==> config.mk <==
export PLATFORM = asap7
export DESIGN_NAME = seg7_scroll_display
export DESIGN_NICKNAME = d
export VERILOG_FILES = /design/src/rtl/seg7_pkg.sv /design/src/rtl/seg7_glyph_decoder.sv /design/src/rtl/seg7_scroll_display.sv
export SDC_FILE = /design/constraint.sdc
export NUM_CORES = 1
export LEC_CHECK = 0
export BUFFER_PORTS_ARGS = -buffer_cell BUFx4_ASAP7_75t_R
export CAP_MARGIN = 20
export CORE_MARGIN = 1
export CORE_UTILIZATION = 57
export CORNER = WC
export CTS_BUF_LIST = BUFx8_ASAP7_75t_R
export CTS_CLUSTER_DIAMETER = 5
export DETAILED_ROUTE_END_ITERATION = 8
export MAX_ROUTING_LAYER = M5
export PLACE_DENSITY = 0.74
export SYNTH_ARGS = -nofsm -noshare
export SYNTH_HDL_FRONTEND = slang
export SYNTH_SLANG_ARGS = --single-unit
==> constraint.sdc <==
# times in ps, capacitances in fF
create_clock -name clk -period 780 [get_ports clk]
set_input_delay 156 -clock clk [delete_from_list [all_inputs] [get_ports clk]]
set_output_delay 156 -clock clk [all_outputs]
set_load 2 [all_outputs]
==> src/rtl/seg7_pkg.sv <==
// seg7_pkg: shared glyph codes, segment-pattern type and the 180-degree flip remap
// used by the seven-segment display blocks.
package seg7_pkg;

   localparam int unsigned GLYPH_W = 5;
   localparam int unsigned SEG_W   = 7;

   localparam logic [GLYPH_W-1:0] GLYPH_P     = 5'd16;
   localparam logic [GLYPH_W-1:0] GLYPH_Y     = 5'd17;
   localparam logic [GLYPH_W-1:0] GLYPH_BLANK = 5'd18;
   localparam logic [GLYPH_W-1:0] GLYPH_MINUS = 5'd19;

   // Segment pattern {a,b,c,d,e,f,g}, a is the MSB
   typedef logic [SEG_W-1:0] seg_pattern_t;

   // Upside-down rendering: a<->d, b<->e, c<->f, g stays
   function automatic seg_pattern_t seg_flip(input seg_pattern_t s);
      return {s[3], s[2], s[1], s[6], s[5], s[4], s[0]};
   endfunction

endpackage

==> src/rtl/seg7_glyph_decoder.sv <==
// seg7_glyph_decoder: combinational glyph-code to abcdefg segment decoder with
// optional upside-down rendering.
// Ports:
//   i_glyph  - 5-bit glyph code (0-9, A b C d E F, P, Y, blank, minus; 20-31 blank)
//   i_flip   - 1 renders the glyph rotated by 180 degrees
//   o_seg_c  - segment pattern {a,b,c,d,e,f,g}, active-high, combinational
module seg7_glyph_decoder
   import seg7_pkg::*;
(
   input  logic [GLYPH_W-1:0] i_glyph,
   input  logic               i_flip,
   output seg_pattern_t       o_seg_c
);

   seg_pattern_t w_raw;

   // Glyph lookup; every unlisted code renders blank
   always_comb begin
      w_raw = 7'b0000000;
      case (i_glyph)
         5'd0:        w_raw = 7'b1111110;
         5'd1:        w_raw = 7'b0110000;
         5'd2:        w_raw = 7'b1101101;
         5'd3:        w_raw = 7'b1111001;
         5'd4:        w_raw = 7'b0110011;
         5'd5:        w_raw = 7'b1011011;
         5'd6:        w_raw = 7'b1011111;
         5'd7:        w_raw = 7'b1110000;
         5'd8:        w_raw = 7'b1111111;
         5'd9:        w_raw = 7'b1111011;
         5'd10:       w_raw = 7'b1110111;
         5'd11:       w_raw = 7'b0011111;
         5'd12:       w_raw = 7'b1001110;
         5'd13:       w_raw = 7'b0111101;
         5'd14:       w_raw = 7'b1001111;
         5'd15:       w_raw = 7'b1000111;
         GLYPH_P:     w_raw = 7'b1100111;
         GLYPH_Y:     w_raw = 7'b0111011;
         GLYPH_MINUS: w_raw = 7'b0000001;
         default:     w_raw = 7'b0000000;
      endcase
   end

   assign o_seg_c = i_flip ? seg_flip(w_raw) : w_raw;

endmodule

==> src/rtl/seg7_scroll_display.sv <==
// seg7_scroll_display: multiplexed N-digit seven-segment driver with a writable
// glyph message buffer, debounced scroll / flip buttons and 180-degree flip.
// Optional macro SEG7_AUTO_SCROLL_EN adds AUTO_PERIOD and auto_mode (timed scroll).
// Ports:
//   clk, reset   - clock, synchronous active-high reset
//   BTN[1:0]     - raw buttons: [0] scroll by one, [1] toggle flip
//   wr_en/wr_addr/wr_glyph - message buffer write port (out-of-range address ignored)
//   auto_mode    - (SEG7_AUTO_SCROLL_EN only) enables timed scrolling
//   seg          - registered segments {a..g}, inverted when ACTIVE_LOW
//   digit_en     - registered one-hot digit select, bit 0 leftmost, inverted when ACTIVE_LOW
//   offset, flip - current scroll position and flip state
module seg7_scroll_display
   import seg7_pkg::*;
#(
   parameter int unsigned N_DIGITS        = 4,
   parameter int unsigned MSG_LEN         = 8,
   parameter int unsigned SCAN_DIV        = 1024,
   parameter int unsigned DEBOUNCE_CYCLES = 65536,
   parameter bit          ACTIVE_LOW      = 1'b0,
`ifdef SEG7_AUTO_SCROLL_EN
   parameter int unsigned AUTO_PERIOD     = 2**24,
`endif
   localparam int unsigned AW = (MSG_LEN > 1) ? $clog2(MSG_LEN) : 1
)(
   input  logic                clk,
   input  logic                reset,
   input  logic [1:0]          BTN,
   input  logic                wr_en,
   input  logic [AW-1:0]       wr_addr,
   input  logic [GLYPH_W-1:0]  wr_glyph,
`ifdef SEG7_AUTO_SCROLL_EN
   input  logic                auto_mode,
`endif
   output logic [SEG_W-1:0]    seg,
   output logic [N_DIGITS-1:0] digit_en,
   output logic [AW-1:0]       offset,
   output logic                flip
);

   localparam int unsigned IW  = AW + 1;
   localparam int unsigned DW  = (N_DIGITS > 1) ? $clog2(N_DIGITS) : 1;
   localparam int unsigned SW  = $clog2(SCAN_DIV);
   localparam int unsigned DBW = (DEBOUNCE_CYCLES > 1) ? $clog2(DEBOUNCE_CYCLES) : 1;

   logic [GLYPH_W-1:0]  r_buf [MSG_LEN];
   logic [AW-1:0]       r_offset;
   logic                r_flip;
   logic [SW-1:0]       r_scan;
   logic [DW-1:0]       r_digit;
   seg_pattern_t        r_seg;
   logic [N_DIGITS-1:0] r_digit_en;

   logic [1:0]          w_press;
   logic                w_scroll;
   logic [IW-1:0]       w_sum;
   logic [AW-1:0]       w_rd_idx;
   seg_pattern_t        w_seg;
   logic [N_DIGITS-1:0] w_digit_en;

   // Per-button synchroniser, debounce and rising-edge press detector
   for (genvar b = 0; b < 2; b++) begin : g_btn
      logic           r_s1;
      logic           r_s2;
      logic           r_db;
      logic           r_db_d;
      logic [DBW-1:0] r_cnt;

      always_ff @(posedge clk) begin
         if (reset) begin
            r_s1   <= 1'b0;
            r_s2   <= 1'b0;
            r_db   <= 1'b0;
            r_db_d <= 1'b0;
            r_cnt  <= '0;
         end else begin
            r_s1   <= BTN[b];
            r_s2   <= r_s1;
            r_db_d <= r_db;
            // Count only while the synced level disagrees; any bounce back restarts
            if (r_s2 == r_db) begin
               r_cnt <= '0;
            end else if (r_cnt == DBW'(DEBOUNCE_CYCLES - 1)) begin
               r_db  <= r_s2;
               r_cnt <= '0;
            end else begin
               r_cnt <= r_cnt + DBW'(1);
            end
         end
      end

      assign w_press[b] = r_db & ~r_db_d;
   end

`ifdef SEG7_AUTO_SCROLL_EN
   localparam int unsigned PW = (AUTO_PERIOD > 1) ? $clog2(AUTO_PERIOD) : 1;

   logic [PW-1:0] r_auto_cnt;
   logic          w_auto_tick;

   assign w_auto_tick = auto_mode && (r_auto_cnt == PW'(AUTO_PERIOD - 1));

   // Auto-scroll period counter; a manual scroll restarts the period
   always_ff @(posedge clk) begin
      if (reset || !auto_mode || w_press[0] || w_auto_tick) begin
         r_auto_cnt <= '0;
      end else begin
         r_auto_cnt <= r_auto_cnt + PW'(1);
      end
   end

   // OR-merge so a coincident press and tick advance once
   assign w_scroll = w_press[0] | w_auto_tick;
`else
   assign w_scroll = w_press[0];
`endif

   // Scroll position and flip state
   always_ff @(posedge clk) begin
      if (reset) begin
         r_offset <= '0;
         r_flip   <= 1'b0;
      end else begin
         if (w_scroll) begin
            r_offset <= (r_offset == AW'(MSG_LEN - 1)) ? '0 : r_offset + AW'(1);
         end
         if (w_press[1]) begin
            r_flip <= ~r_flip;
         end
      end
   end

   // Message buffer write port
   always_ff @(posedge clk) begin
      if (reset) begin
         for (int i = 0; i < int'(MSG_LEN); i++) begin
            r_buf[i] <= GLYPH_BLANK;
         end
      end else if (wr_en && (IW'(wr_addr) < IW'(MSG_LEN))) begin
         r_buf[wr_addr] <= wr_glyph;
      end
   end

   // Scan divider and active digit index
   always_ff @(posedge clk) begin
      if (reset) begin
         r_scan  <= '0;
         r_digit <= '0;
      end else if (r_scan == SW'(SCAN_DIV - 1)) begin
         r_scan  <= '0;
         r_digit <= (r_digit == DW'(N_DIGITS - 1)) ? '0 : r_digit + DW'(1);
      end else begin
         r_scan <= r_scan + SW'(1);
      end
   end

   // Buffer index (offset + digit) mod MSG_LEN; both terms are below MSG_LEN
   always_comb begin
      w_sum    = IW'(r_offset) + IW'(r_digit);
      w_rd_idx = AW'(w_sum);
      if (w_sum >= IW'(MSG_LEN)) begin
         w_rd_idx = AW'(w_sum - IW'(MSG_LEN));
      end
   end

   seg7_glyph_decoder u_decoder (
      .i_glyph (r_buf[w_rd_idx]),
      .i_flip  (r_flip),
      .o_seg_c (w_seg)
   );

   assign w_digit_en = N_DIGITS'(1) << r_digit;

   // Output register: one cycle behind the scan/buffer/flip state
   always_ff @(posedge clk) begin
      if (reset) begin
         r_seg      <= '0;
         r_digit_en <= '0;
      end else begin
         r_seg      <= w_seg;
         r_digit_en <= w_digit_en;
      end
   end

   assign seg      = ACTIVE_LOW ? ~r_seg      : r_seg;
   assign digit_en = ACTIVE_LOW ? ~r_digit_en : r_digit_en;
   assign offset   = r_offset;
   assign flip     = r_flip;

endmodule

[Word level (Yosys, flattened, before mapping)]
Memory sizes are Yosys's and may differ from the RTL's.
Cells that the tools add are included.
Storage, ports and cells
  bits in registers: 67
  latch bits: 0
  bits in writable memories: 40
  ROM bits: 224
  bits of input ports: 13
  logic and storage cells: 59
  memories: 2
Cells by class
  $add $sub $neg: 7
  multipliers: 0
  div/mod/pow operators: 0
  order comparisons: 1
  equality and inequality tests: 7
  shifts and indexed selects: 1
  muxes and demuxes: 12
  bitwise gates (word level): 7
  reductions and logical operators: 6
Memory list
  (name not given): depth 32, bits a word 7, rd ports 1, clocked after memory_dff 0, wr ports 0, line seg7_glyph_decoder.sv:20  | case (i_glyph)
  r_buf: depth 8, bits a word 5, rd ports 1, clocked after memory_dff 0, wr ports 8, line seg7_scroll_display.sv:45  | logic [GLYPH_W-1:0] r_buf [MSG_LEN];
Operators with widths (count)
  adder 16 x 1 -> 16 bit, second input constant: 2
  equality test 16 bit, second input constant: 2
  adder 10 x 1 -> 10 bit, second input constant: 1
  equality test 10 bit, second input constant: 1
  two-way mux 3 bit: 3
  two-way mux 7 bit: 1
  two-way mux 1 bit: 6
  OR reduction 3 bit: 2
  two-way mux 5 bit: 1
  inverter 1 bit: 5
  OR reduction 5 bit: 1
  adder 3 x 2 -> 4 bit: 1
  >= comparator 4 bit, second input constant: 1
  AND reduction 2 bit: 2
  left shift 1 x 2 -> 4 bit, first input constant: 1
  adder 3 x 1 -> 3 bit, second input constant: 1
  equality test 3 bit, second input constant: 1
  subtractor 3 x 1 -> 3 bit, second input constant: 1
  adder 2 x 1 -> 2 bit, second input constant: 1
  bitwise AND 1 bit: 2
  equality test 1 bit: 2
  equality test 2 bit, second input constant: 1
  two-way mux 2 bit: 1
  OR reduction 2 bit: 1

[Longest topological paths before layout]
Gate-level depths: netlist of run 1.
An unclocked memory read counts as a cell.
  depth after elaboration: 6
  depth in mapped cells: 13
  gate-level depth less buffers: 10

[By module]
Synthesis of run 1 repeated with hierarchy kept, for this count alone.
Second synthesis, totals
  cell total of the unflattened synthesis: 569
  area total of the unflattened synthesis: 76.122 um2
Modules (own cells, without submodules)
  seg7_scroll_display: instances 1, cells each 493, area each 68.526 um2, sequential area each 31.201 um2
  seg7_glyph_decoder: instances 1, cells each 76, area each 7.596 um2, sequential area each 0.000 um2

[Worst setup path after synthesis of run 1]
Ideal clock, no wire load.
  kind: register to register
  start: reg r_offset[1] (netlist: offset[1])
  end: reg r_seg[5] (netlist: seg[5])
  setup time: 30.0 ps
  arrival: 671.5 ps
  data required time: 750.0 ps
  slack: 78.5 ps
  cell stages (with the launch flop): 11
  path buffers: 2
  period minus slack after synthesis: 701.5 ps
  path through: DFFHQNx1 -> INVx1 -> FAx1 -> AND2x2 -> AO33x2 -> AO221x1 -> BUFx2 -> BUFx3 -> OA211x2 -> OA33x2 -> AOI21x1
Between the ends
  word-level cells in the longest chain between the ends: 6
Ends and longest elaborated chain
  start, declared: line seg7_scroll_display.sv:46  | logic [AW-1:0] r_offset;
  start signal, assigned: line seg7_scroll_display.sv:124  | r_offset <= (r_offset == AW'(MSG_LEN - 1)) ? '0 : r_offset + AW'(1);
  adder 3 x 2 -> 4 bit (*): line seg7_scroll_display.sv:158  | w_sum = IW'(r_offset) + IW'(r_digit);
  >= comparator 4 bit or subtractor 3 x 1 -> 3 bit (tied branches): line seg7_scroll_display.sv:160, seg7_scroll_display.sv:161
  two-way mux 3 bit (*): line seg7_scroll_display.sv:160  | if (w_sum >= IW'(MSG_LEN)) begin
  memory read (8 x 5 bit) (*)
  memory read (32 x 7 bit) (*)
  two-way mux 7 bit (*): line seg7_glyph_decoder.sv:44  | assign o_seg_c = i_flip ? seg_flip(w_raw) : w_raw;
  end signal, assigned: line seg7_scroll_display.sv:179  | r_seg <= w_seg;
  end, declared: line seg7_scroll_display.sv:50  | seg_pattern_t r_seg;
Every way passes the cells marked *; elsewhere a longest branch is shown, timed or not.
A chain may end at the register's enable or synchronous reset.

[Worst setup path in the final report of run 1]
  start: reg r_digit[1]
  end: reg r_seg[3] (netlist: seg[3])
Between the ends
  word-level cells in the longest chain between the ends: 6
Ends and longest elaborated chain
  start, declared: line seg7_scroll_display.sv:49  | logic [DW-1:0] r_digit;
  start signal, assigned: line seg7_scroll_display.sv:150  | r_digit <= (r_digit == DW'(N_DIGITS - 1)) ? '0 : r_digit + DW'(1);
  adder 3 x 2 -> 4 bit (*): line seg7_scroll_display.sv:158
  >= comparator 4 bit or subtractor 3 x 1 -> 3 bit (tied branches): line seg7_scroll_display.sv:160, seg7_scroll_display.sv:161
  two-way mux 3 bit (*): line seg7_scroll_display.sv:160
  memory read (8 x 5 bit) (*)
  memory read (32 x 7 bit) (*)
  two-way mux 7 bit (*): line seg7_glyph_decoder.sv:44
Marks and branches as above.

==> results of run 1 <==
[cells by family after synthesis]
| logic type | Yosys count | synth area share (%) |
|---|---|---|
| compound gates | 136 | 22.05 |
| xor+xnor | 21 | 4.669 |
| fa+ha+maj | 1 | 0.2830 |
| buf+inv | 84 | 6.327 |
| flops | 107 | 43.26 |
| simple gates | 190 | 23.41 |
[power breakdown]
group	switching, W	leakage (nW)	internal [W]	total [W]
clock network	0.0000428	37.8	0.0000338	0.0000766
logic	0.00000786	733	0.00000765	0.0000162
registers	0.00000176	287	0.000131	0.000133
[flip-flops by register name, indices dropped and copies added (netlist names)]
name	cells
g_btn.r_s1	2
r_digit	2
g_btn.r_db	2
r_scan	10
g_btn.r_db_d	2
seg	7
r_buf	40
offset	3
digit_en	4
g_btn.r_cnt	32
g_btn.r_s2	2
flip	1
[synthesized netlist by cell type (all sizes together) (5+ instances only)]
cell and number:
NAND2 45, AOI21 10, OA21 51, OR3 40, NOR2 13, OAI21 37
XNOR2 7, AO221 7, DFFHQN 107, OR2 9, AO21 7, INV 55
XOR2 14, AO33 5, AND2 29, BUF 29, AND3 44, OR4 5
[worst max-delay path: stages, from the launching register on]
cell and delay [ps]:
DFFHQNx1 95, INVx1 46, FAx1 135, NOR2x1 71, AO33x2 79, AO221x1 91, BUFx2 72, NOR2x1 27
AND4x1 47, AO21x1 27, AO22x1 35
[per-layer routing]
layer / up-vias / global-route usage [%] / share of wire (%)
M2: 2398 / 17.28 / 41
M5: 0 / 1.795 / 1.7
M4: 23 / 2.698 / 5.6
M6: 0 / - / 0
M7: - / - / 0
M3: 140 / 16.86 / 51
M1: 1862 / - / -
[worst min-delay path by stage]
stage / from / to / slack, ps / depth (start not counted)
CTS: g_btn[1].r_s1$_SDFF_PP0_ / g_btn[1].r_s2$_SDFF_PP0_ / 74 / 1
global placement: g_btn[1].r_s1$_SDFF_PP0_ / g_btn[1].r_s2$_SDFF_PP0_ / 76 / 1
global route: g_btn[1].r_s1$_SDFF_PP0_ / g_btn[1].r_s2$_SDFF_PP0_ / 75 / 1
floorplan: g_btn[0].r_s1$_SDFF_PP0_ / g_btn[0].r_s2$_SDFF_PP0_ / 72 / 1
detailed placement: g_btn[0].r_s1$_SDFF_PP0_ / g_btn[0].r_s2$_SDFF_PP0_ / 75 / 1
finish: g_btn[1].r_s1$_SDFF_PP0_ / g_btn[1].r_s2$_SDFF_PP0_ / 71 / 1
[area by class of cell]
class | instances | area, um2 | area share (%)
Tap cell | 82 | 2.391 | 3.079
Clock buffer | 9 | 1.575 | 2.027
Inverter | 55 | 2.406 | 3.097
Timing Repair Buffer | 33 | 3.193 | 4.111
Sequential cell | 107 | 31.20 | 40.17
Clock inverter | 7 | 0.5395 | 0.6946
Multi-Input combinational cell | 348 | 36.36 | 46.82
[cells in the final DEF, fill, tap and decap left out, types with 5 or more instances in the layout]
cell	n
AO33x2	5
INVx1	56
NOR2x1	13
AND2x2	28
XOR2x2	14
OA21x2	51
DFFHQNx1	107
OR4x1	5
BUFx8	9
AO21x1	7
BUFx2	6
AO221x1	7
AOI21x1	10
OR3x1	40
XNOR2x2	7
NAND2x1	45
BUFx4	27
OR2x2	9
OAI21x1	37
AND3x1	44
[through the flow]
stage,cells,instance area [um2]
after floorplan,539,72.13
after global placement,625,75.55
after detailed placement,625,75.55
after CTS,641,77.67
after global routing,641,77.67
final,641,77.67
==> metrics, run 1 <==
Final Cycle Share=95.84%; Max Slew Vio Count=0; Ys Warns=1; NumNets Final=568; CTS Buf Count=9; Placeable Area=123.7 um2; worst skew pair latency=80 ps; Critical Path AT=806 ps; setup TNS=0 ps; # fillers=655; Setup-failing EPs final=0; vias per inst=6.900; Max Cap Viol=0; RSZ-0062 raised after global routing=false; routed vias=4423; type of the worst setup path=flip-flop to flip-flop; post-place setup slack=35.36 ps; vias in the first global route=4327; CP Data Required Time=839 ps; Final Core Density=62.77%; Worst Reg-to-Reg Cells=10; Synth area leader=DFFHQNx1; clk buf depth=2; die area=175.5 um2; root buf cell=BUFx8; die height=13.25 um; CTS tree=built; Max VDD drop=1982 uV; Routed WL per cell=1.682 um; ANT nets after route=0; Hold Slack=71.18 ps; Final Hold Vio Count=0; Setup crit start=r_digit[1]$_SDFFE_PP0P_; port bufs=27; status=finished clean; first-pass GRT wire length=1878 um; r2r startpoint=r_digit[1]$_SDFFE_PP0P_; Hold WC Path Type=flip-flop to flip-flop; Post-synth ARST share=0%; Syn Inst Count=539; Setup Buffers After CTS=0; cell area after synthesis=72.13 um2; Syn Area/Cell=0.1338 um2; Post-CTS Hold Buffers=0; All-Layer GR Usage=10.37%; Leak Pwr=1057 nW; CP endpoint kind=flip-flop; CTS Sinks=107; Yosys cell types=31; worst-margin pin slew=226.1 ps; Tot Pwr=0.0002258 W; dominant synthesized flop cell=DFFHQNx1; drt total wl=1078 um; Seq/Total Area, Yosys=43.26%; setup ws final=32.48 ps; PostCTS Resize Cnt=0; hpwl dp=790.8 um; 1st-iter DRT viols=111; share of cells above drive strength 1=30.05%; minimum clock period=747.5 ps; Layout area overhead=7.682%; Synth top area share=43.26%; Mapped Nets=553; FMAX=1338 MHz; #FFs+latches synth=107; Pwr Density=2907 mW/mm2; Die W=13.25 um; M2 wire length=443 um; I/O pins=28; r2r setup slk=32 ps; antenna cells=0; CTS HTree Levels=3; worst r2r dst=seg[3]$_SDFF_PP0_; Critical Path Start Type=flip-flop; Placer Congestion=0.6711; Max Clock Skew=6.136 ps; relative slew slack=29.33%; CTS clk-pin slew, worst paths=28 ps; FP Rows=41; total gr overflow=0; Initial Util=58.29%; ranking of synthesized cells by area=DFFHQNx1 43%, OA21x2 7.2%, OAI21x1 6.0%; M4 Wirelength=60 um; DRC=0; TritonRoute pass-1 iters=3; routed length on M3=555 um; largest net degree at the start of global routing=29; Max FO, Critical Path=12; critical path endpoint=seg[3]$_SDFF_PP0_
(Power assumes the default switching activity.)
==> inputs of run 2 (changes only) <==
--- a/config.mk
+++ b/config.mk
@@ -15,6 +15,7 @@
 export DETAILED_ROUTE_END_ITERATION = 8
 export MAX_ROUTING_LAYER = M5
 export PLACE_DENSITY = 0.74
+export RECOVER_POWER = 50
 export SYNTH_ARGS = -nofsm -noshare
 export SYNTH_HDL_FRONTEND = slang
 export SYNTH_SLANG_ARGS = --single-unit
==> metrics, run 2 (same netlist as run 1, synthesis figures left out) <==
status=finished clean; RSZ-0062 raised after global routing=false; Slowest-stage cell, CP=FAx1; antenna cells=0 (unchanged); relative slew slack=29.24% (-0.091 points); Initial Util=58.29% (unchanged); Routed WL per cell=1.682 um (unchanged); worst r2r dst=seg[3]$_SDFF_PP0_; Reg with most FFs=r_buf; r2r startpoint=r_digit[1]$_SDFFE_PP0P_; clk buf depth=2 (unchanged); Post-CTS Hold Buffers=0 (unchanged); vias in the first global route=4327 (unchanged); Worst Reg-to-Reg Cells=10 (unchanged); drt total wl=1078 um (unchanged); CTS tree=built; worst skew pair latency=80 ps (about the same); Final Hold Vio Count=0 (unchanged); Pwr Density=2907 mW/mm2 (about the same); critical path endpoint=seg[3]$_SDFF_PP0_; switching power=0.00005237 W (about the same); Hold Slack=71.18 ps (unchanged); Max FO, Critical Path=12 (unchanged); port bufs=27 (unchanged); CTS Buf Count=9 (unchanged); Final Cycle Share=95.84% (about the same); first-pass GRT wire length=1878 um (unchanged); r2r setup slk=32 ps (about the same); CTS Sinks=107 (unchanged); Pint=0.0001723 W (about the same); clock share of power=34.0% (about the same); Multi-input gate area=36.36 um2 (unchanged); DRC=0 (unchanged); setup TNS=0 ps (unchanged); Largest register FFs=40 (unchanged); hpwl dp=790.8 um (unchanged); commonest non-fill, non-tap cell in the layout=DFFHQNx1; Setup crit start=r_digit[1]$_SDFFE_PP0P_; Placeable Area=123.7 um2 (unchanged); Layout area overhead=7.641% (about the same); share of cells above drive strength 1=30.05% (unchanged); die area=175.5 um2 (unchanged); commonest cells after routing, fill and taps aside=107 x DFFHQNx1, 56 x INVx1, 51 x OA21x2, 45 x NAND2x1, 44 x AND3x1; most used cell, CP=NOR2x1; # fillers=655 (unchanged); Leak Pwr=1057 nW (about the same); Placed Cells=625 (unchanged); Flop pwr share=58.9% (about the same); Storage cell area=31.20 um2 (unchanged); Net Sw Frac=23.20% (about the same); root buf cell=BUFx8; Finished Layout Cells=641 (unchanged); worst-margin pin slew=226.4 ps (+0.2919 ps); 1st-iter DRT viols=111 (unchanged); die height=13.25 um (unchanged); FMAX=1338 MHz (unchanged); Max Slew Vio Count=0 (unchanged); CP Data Required Time=839 ps (about the same); Die W=13.25 um (unchanged); biggest regs=r_buf (40), g_btn.r_cnt (32), r_scan (10); Setup-failing EPs final=0 (unchanged); Setup Buffers After CTS=0 (unchanged); ANT nets after route=0 (unchanged); max incr delay on CP=135 ps (about the same); largest net degree at the start of global routing=29 (unchanged); FP Rows=41 (unchanged); total gr overflow=0 (unchanged); Critical Path AT=806 ps (about the same); type of the worst setup path=flip-flop to flip-flop; Max VDD drop=1982 uV (about the same); All-Layer GR Usage=10.37% (unchanged); minimum clock period=747.5 ps (+0.0008000 ps); TritonRoute pass-1 iters=3 (unchanged); Critical Path Start Type=flip-flop; Max Cap Viol=0 (unchanged); routed vias=4423 (unchanged); I/O pins=28 (unchanged); vias per inst=6.900 (unchanged); CTS clk-pin slew, worst paths=28 ps (about the same); CP endpoint kind=flip-flop; NumNets Final=568 (unchanged); PostCTS Resize Cnt=0 (unchanged); CTS HTree Levels=3 (unchanged); CP Cell Sequence=INVx1, FAx1, NOR2x1, AO33x2, AO221x1, BUFx2, NOR2x1, AND4x1, AO21x1, AO22x1; Max Clock Skew=6.136 ps (unchanged); Gate power share=7.2% (about the same); Placer Congestion=0.6711 (unchanged); Hold WC Path Type=flip-flop to flip-flop
-- run 2: cell count changes in the layout (fill, tap and decap cells not counted) --
cell,previous run,this run
BUFx4,27,26
BUFx2,6,7
-- run 2: routing by layer --
metal,vias to the layer above,wire length [um],part of all wire [%],track usage [%]
M1,1862,-,-,-
M2,2398,444,41,17.28
M3,140,555,51,16.86
M4,23,60,5.6,2.698
M5,0,18,1.7,1.795
M6,0,0,0,-
M7,-,0,0,-
-- run 2: stage by stage --
step | power [W] | setup WS [ps] | util [%] | cell area [um2]
2_1_floorplan | 0.0001504 | 78.45 | - | 72.13
3_3_place_gp | 0.0001536 | 47.60 | 61.06 | 75.55
3_5_place_dp | 0.0001539 | 35.36 | 61.06 | 75.55
4_1_cts | 0.0002272 | 34.72 | 62.77 | 77.67
5_1_grt | 0.0002319 | 2.001 | 62.74 | 77.64
6_report | 0.0002257 | 32.48 | 62.74 | 77.64
-- run 2: worst min-delay path by stage --
| stage | end | cells past startpoint | slack [ps] | startpoint |
|---|---|---|---|---|
| detailed placement | g_btn[0].r_s2$_SDFF_PP0_ | 1 | 75 | g_btn[0].r_s1$_SDFF_PP0_ |
| global route | g_btn[1].r_s2$_SDFF_PP0_ | 1 | 75 | g_btn[1].r_s1$_SDFF_PP0_ |
| floorplan | g_btn[0].r_s2$_SDFF_PP0_ | 1 | 72 | g_btn[0].r_s1$_SDFF_PP0_ |
| CTS | g_btn[1].r_s2$_SDFF_PP0_ | 1 | 74 | g_btn[1].r_s1$_SDFF_PP0_ |
| global placement | g_btn[1].r_s2$_SDFF_PP0_ | 1 | 76 | g_btn[1].r_s1$_SDFF_PP0_ |
| finish | g_btn[1].r_s2$_SDFF_PP0_ | 1 | 71 | g_btn[1].r_s1$_SDFF_PP0_ |
-- run 2: area by class of cell --
class | count | area share [%]
multi-input cells | 348 | 46.84
flip-flops and latches | 107 | 40.19
repair buffers | 33 | 4.075
inverters | 55 | 3.099
well taps | 82 | 3.080
clock buffers | 9 | 2.028
clock inverters | 7 | 0.6948
-- run 2: power groups by stage --
stage	sequential (W)	combinational (W)	clock, W
after floorplan	0.000137	0.0000130	0
after global placement	0.000138	0.0000160	0
after detailed placement	0.000138	0.0000163	0
after CTS	0.000133	0.0000163	0.0000780
after global routing	0.000133	0.0000171	0.0000819
final	0.000133	0.0000162	0.0000766
-- run 2: worst max-delay path: cells and delay by family (launching register included) --
kind                     cells  cell delay (ps)
buffers and inverters        2              117
AO/OA/AOI/OAI                4              232
flip-flops                   1               95
adder cells (fa/ha/maj)      1              135
AND/OR/NAND/NOR              3              144
==> inputs of run 3 (changes only) <==
--- a/config.mk
+++ b/config.mk
@@ -5,7 +5,6 @@
 export SDC_FILE = /design/constraint.sdc
 export NUM_CORES = 1
 export LEC_CHECK = 0
-export BUFFER_PORTS_ARGS = -buffer_cell BUFx4_ASAP7_75t_R
 export CAP_MARGIN = 20
 export CORE_MARGIN = 1
 export CORE_UTILIZATION = 57
@@ -13,8 +12,9 @@
 export CTS_BUF_LIST = BUFx8_ASAP7_75t_R
 export CTS_CLUSTER_DIAMETER = 5
 export DETAILED_ROUTE_END_ITERATION = 8
+export DONT_BUFFER_PORTS = 1
 export MAX_ROUTING_LAYER = M5
-export PLACE_DENSITY = 0.74
+export PLACE_DENSITY = 0.72
 export RECOVER_POWER = 50
 export SYNTH_ARGS = -nofsm -noshare
 export SYNTH_HDL_FRONTEND = slang
==> metrics, run 3 (same netlist as run 1, synthesis figures left out) <==
All-Layer GR Usage=10.10% (-0.27 points); CP endpoint kind=flip-flop; setup ws final=62.77 ps (+30.29 ps); type of the worst setup path=flip-flop to flip-flop; Hold WC Path Type=flip-flop to flip-flop; Reg with most FFs=r_buf; FMAX=1394 MHz (+4.2%); largest net degree at the start of global routing=54 (+86%); r2r startpoint=offset[1]$_SDFFE_PP0P_; PostCTS Resize Cnt=0 (unchanged); share of cells above drive strength 1=26.32% (-3.7 points); drt total wl=1068 um (-0.93%); Critical Path Start Type=flip-flop; Max Clock Skew=6.553 ps (+0.4170 ps); Final Cycle Share=91.95% (-3.9 points); minimum clock period=717.2 ps (-30.29 ps); Storage cell area=31.20 um2 (unchanged); CTS Sinks=107 (unchanged); die height=13.25 um (unchanged); TritonRoute pass-1 iters=4 (+1); vias per inst=7.049 (+2.2%); M2 wire length=455 um (+2.5%); ANT nets after route=0 (unchanged); Hold Slack=71.46 ps (+0.2777 ps); routed length on M3=520 um (-6.3%); setup TNS=0 ps (unchanged); Placeable Area=123.7 um2 (unchanged); Max Slew Vio Count=0 (unchanged); Initial Util=58.29% (unchanged); NumNets Final=541 (-4.8%); root buf cell=BUFx8; first-pass GRT wire length=1818 um (-3.2%); Placed Cells=597 (-4.5%); Max VDD drop=2452 uV (+24%); Setup-failing EPs final=0 (unchanged); FP Rows=41 (unchanged); Max Cap Viol=0 (unchanged); Pwr Density=2993 mW/mm2 (+3.0%); commonest non-fill, non-tap cell in the layout=DFFHQNx1; CP Data Required Time=838 ps (about the same); routed vias=4328 (-2.1%); CTS Buf Count=9 (unchanged); Multi-input gate area=36.36 um2 (unchanged); CTS HTree Levels=3 (unchanged); Largest register FFs=40 (unchanged); Critical Path AT=776 ps (-31 ps); DRC=0 (unchanged); Leak Pwr=983.7 nW (-6.9%); worst r2r dst=seg[6]$_SDFF_PP0_; # fillers=662 (+1.1%); commonest cells after routing, fill and taps aside=107 x DFFHQNx1, 57 x INVx1, 51 x OA21x2, 45 x NAND2x1, 44 x AND3x1; 1st-iter DRT viols=99 (-11%); M4 Wirelength=61 um (+1.7%); Max FO, Critical Path=17 (+5); Worst Reg-to-Reg Cells=11 (+1); Placer Congestion=0.6460 (-3.7%); Routed WL per cell=1.739 um (+3.4%); RSZ-0062 raised after global routing=false; post-place setup slack=2.898 ps (-32.46 ps); worst-margin pin slew=195.8 ps (-30.66 ps); I/O pins=28 (unchanged); hold_sp=g_btn[1].r_s1$_SDFF_PP0_; clk buf depth=2 (unchanged); Layout area overhead=4.346%; hpwl dp=775.4 um (-1.9%); biggest regs=r_buf (40), g_btn.r_cnt (32), r_scan (10); WHS Path Cells=1 (unchanged); Finished Layout Cells=614 (-4.2%); vias in the first global route=4047 (-6.5%); WHS Endpoint=g_btn[1].r_s2$_SDFF_PP0_; Die W=13.25 um (unchanged); die area=175.5 um2 (unchanged); worst skew pair latency=80 ps (about the same); relative slew slack=38.82% (+9.6 points); status=finished clean; port bufs=0 (-100%); CTS clk-pin slew, worst paths=29 ps (about the same); CTS tree=built; r2r setup slk=63 ps (+30 ps); total gr overflow=0 (unchanged); antenna cells=0 (unchanged); Final Hold Vio Count=0 (unchanged)
run 3: timing repair:
| action | 4_1_cts | 5_1_grt |
|---|---|---|
| setup endpoints to repair | 2 | 6 |
| gates cloned | 0 | 0 |
| hold buffers | 0 | 0 |
| pin swaps | 1 | 1 |
| setup buffers | 0 | 1 |
| hold endpoints to repair | 0 | 0 |
run 3: final cells by class:
type / count / area share [%]
repair buffers: 6 / 0.6005
inverters: 55 / 3.196
well taps: 82 / 3.177
clock buffers: 10 / 2.325
flip-flops and latches: 107 / 41.46
multi-input cells: 348 / 48.31
clock inverters: 6 / 0.9299
run 3: report_power, final:
part | switching (W) | leakage (nW) | internal, W
combinational | 0.00000550 | 657 | 0.00000610
clock | 0.0000430 | 40.6 | 0.0000371
sequential | 0.00000178 | 287 | 0.000131
total | 0.0000503 | 984 | 0.000174
run 3: how the worst max path moves through the flow:
stage                     depth (start not counted)                    from           endpoint
after global routing                             11  offset[1]$_SDFFE_PP0P_  seg[6]$_SDFF_PP0_
after CTS                                        10  offset[1]$_SDFFE_PP0P_  seg[6]$_SDFF_PP0_
after floorplan                                  10  offset[1]$_SDFFE_PP0P_  seg[5]$_SDFF_PP0_
after global placement                           10  offset[1]$_SDFFE_PP0P_  seg[6]$_SDFF_PP0_
after detailed placement                         10  offset[1]$_SDFFE_PP0P_  seg[6]$_SDFF_PP0_
final                                            11  offset[1]$_SDFFE_PP0P_  seg[6]$_SDFF_PP0_
run 3: metal layers:
| metal | vias to the layer above | share of wire (%) | global-route usage, % |
|---|---|---|---|
| M4 | 25 | 5.7 | 2.114 |
| M5 | 0 | 2.7 | 2.774 |
| M3 | 129 | 49 | 15.15 |
| M6 | 0 | 0 | - |
| M2 | 2365 | 43 | 17.92 |
| M7 | - | 0 | - |
| M1 | 1809 | - | - |
run 3: metrics by stage:
stage,power (W),util [%],cell area [um2]
finish,0.0002253,60.82,75.26
global route,0.0002308,60.82,75.26
CTS,0.0002265,60.75,75.17
detailed placement,0.0001499,58.77,72.73
global placement,0.0001497,58.77,72.73
floorplan,0.0001504,-,72.13
run 3: critical path: stages (launching register included):
cell,delay [ps]
DFFHQNx1,92
INVx1,47
FAx1,95
BUFx3,44
AND2x2,40
AO33x2,60
AO221x1,110
BUFx2,68
NOR2x1,24
AND4x1,50
AO21x1,27
AO22x1,35
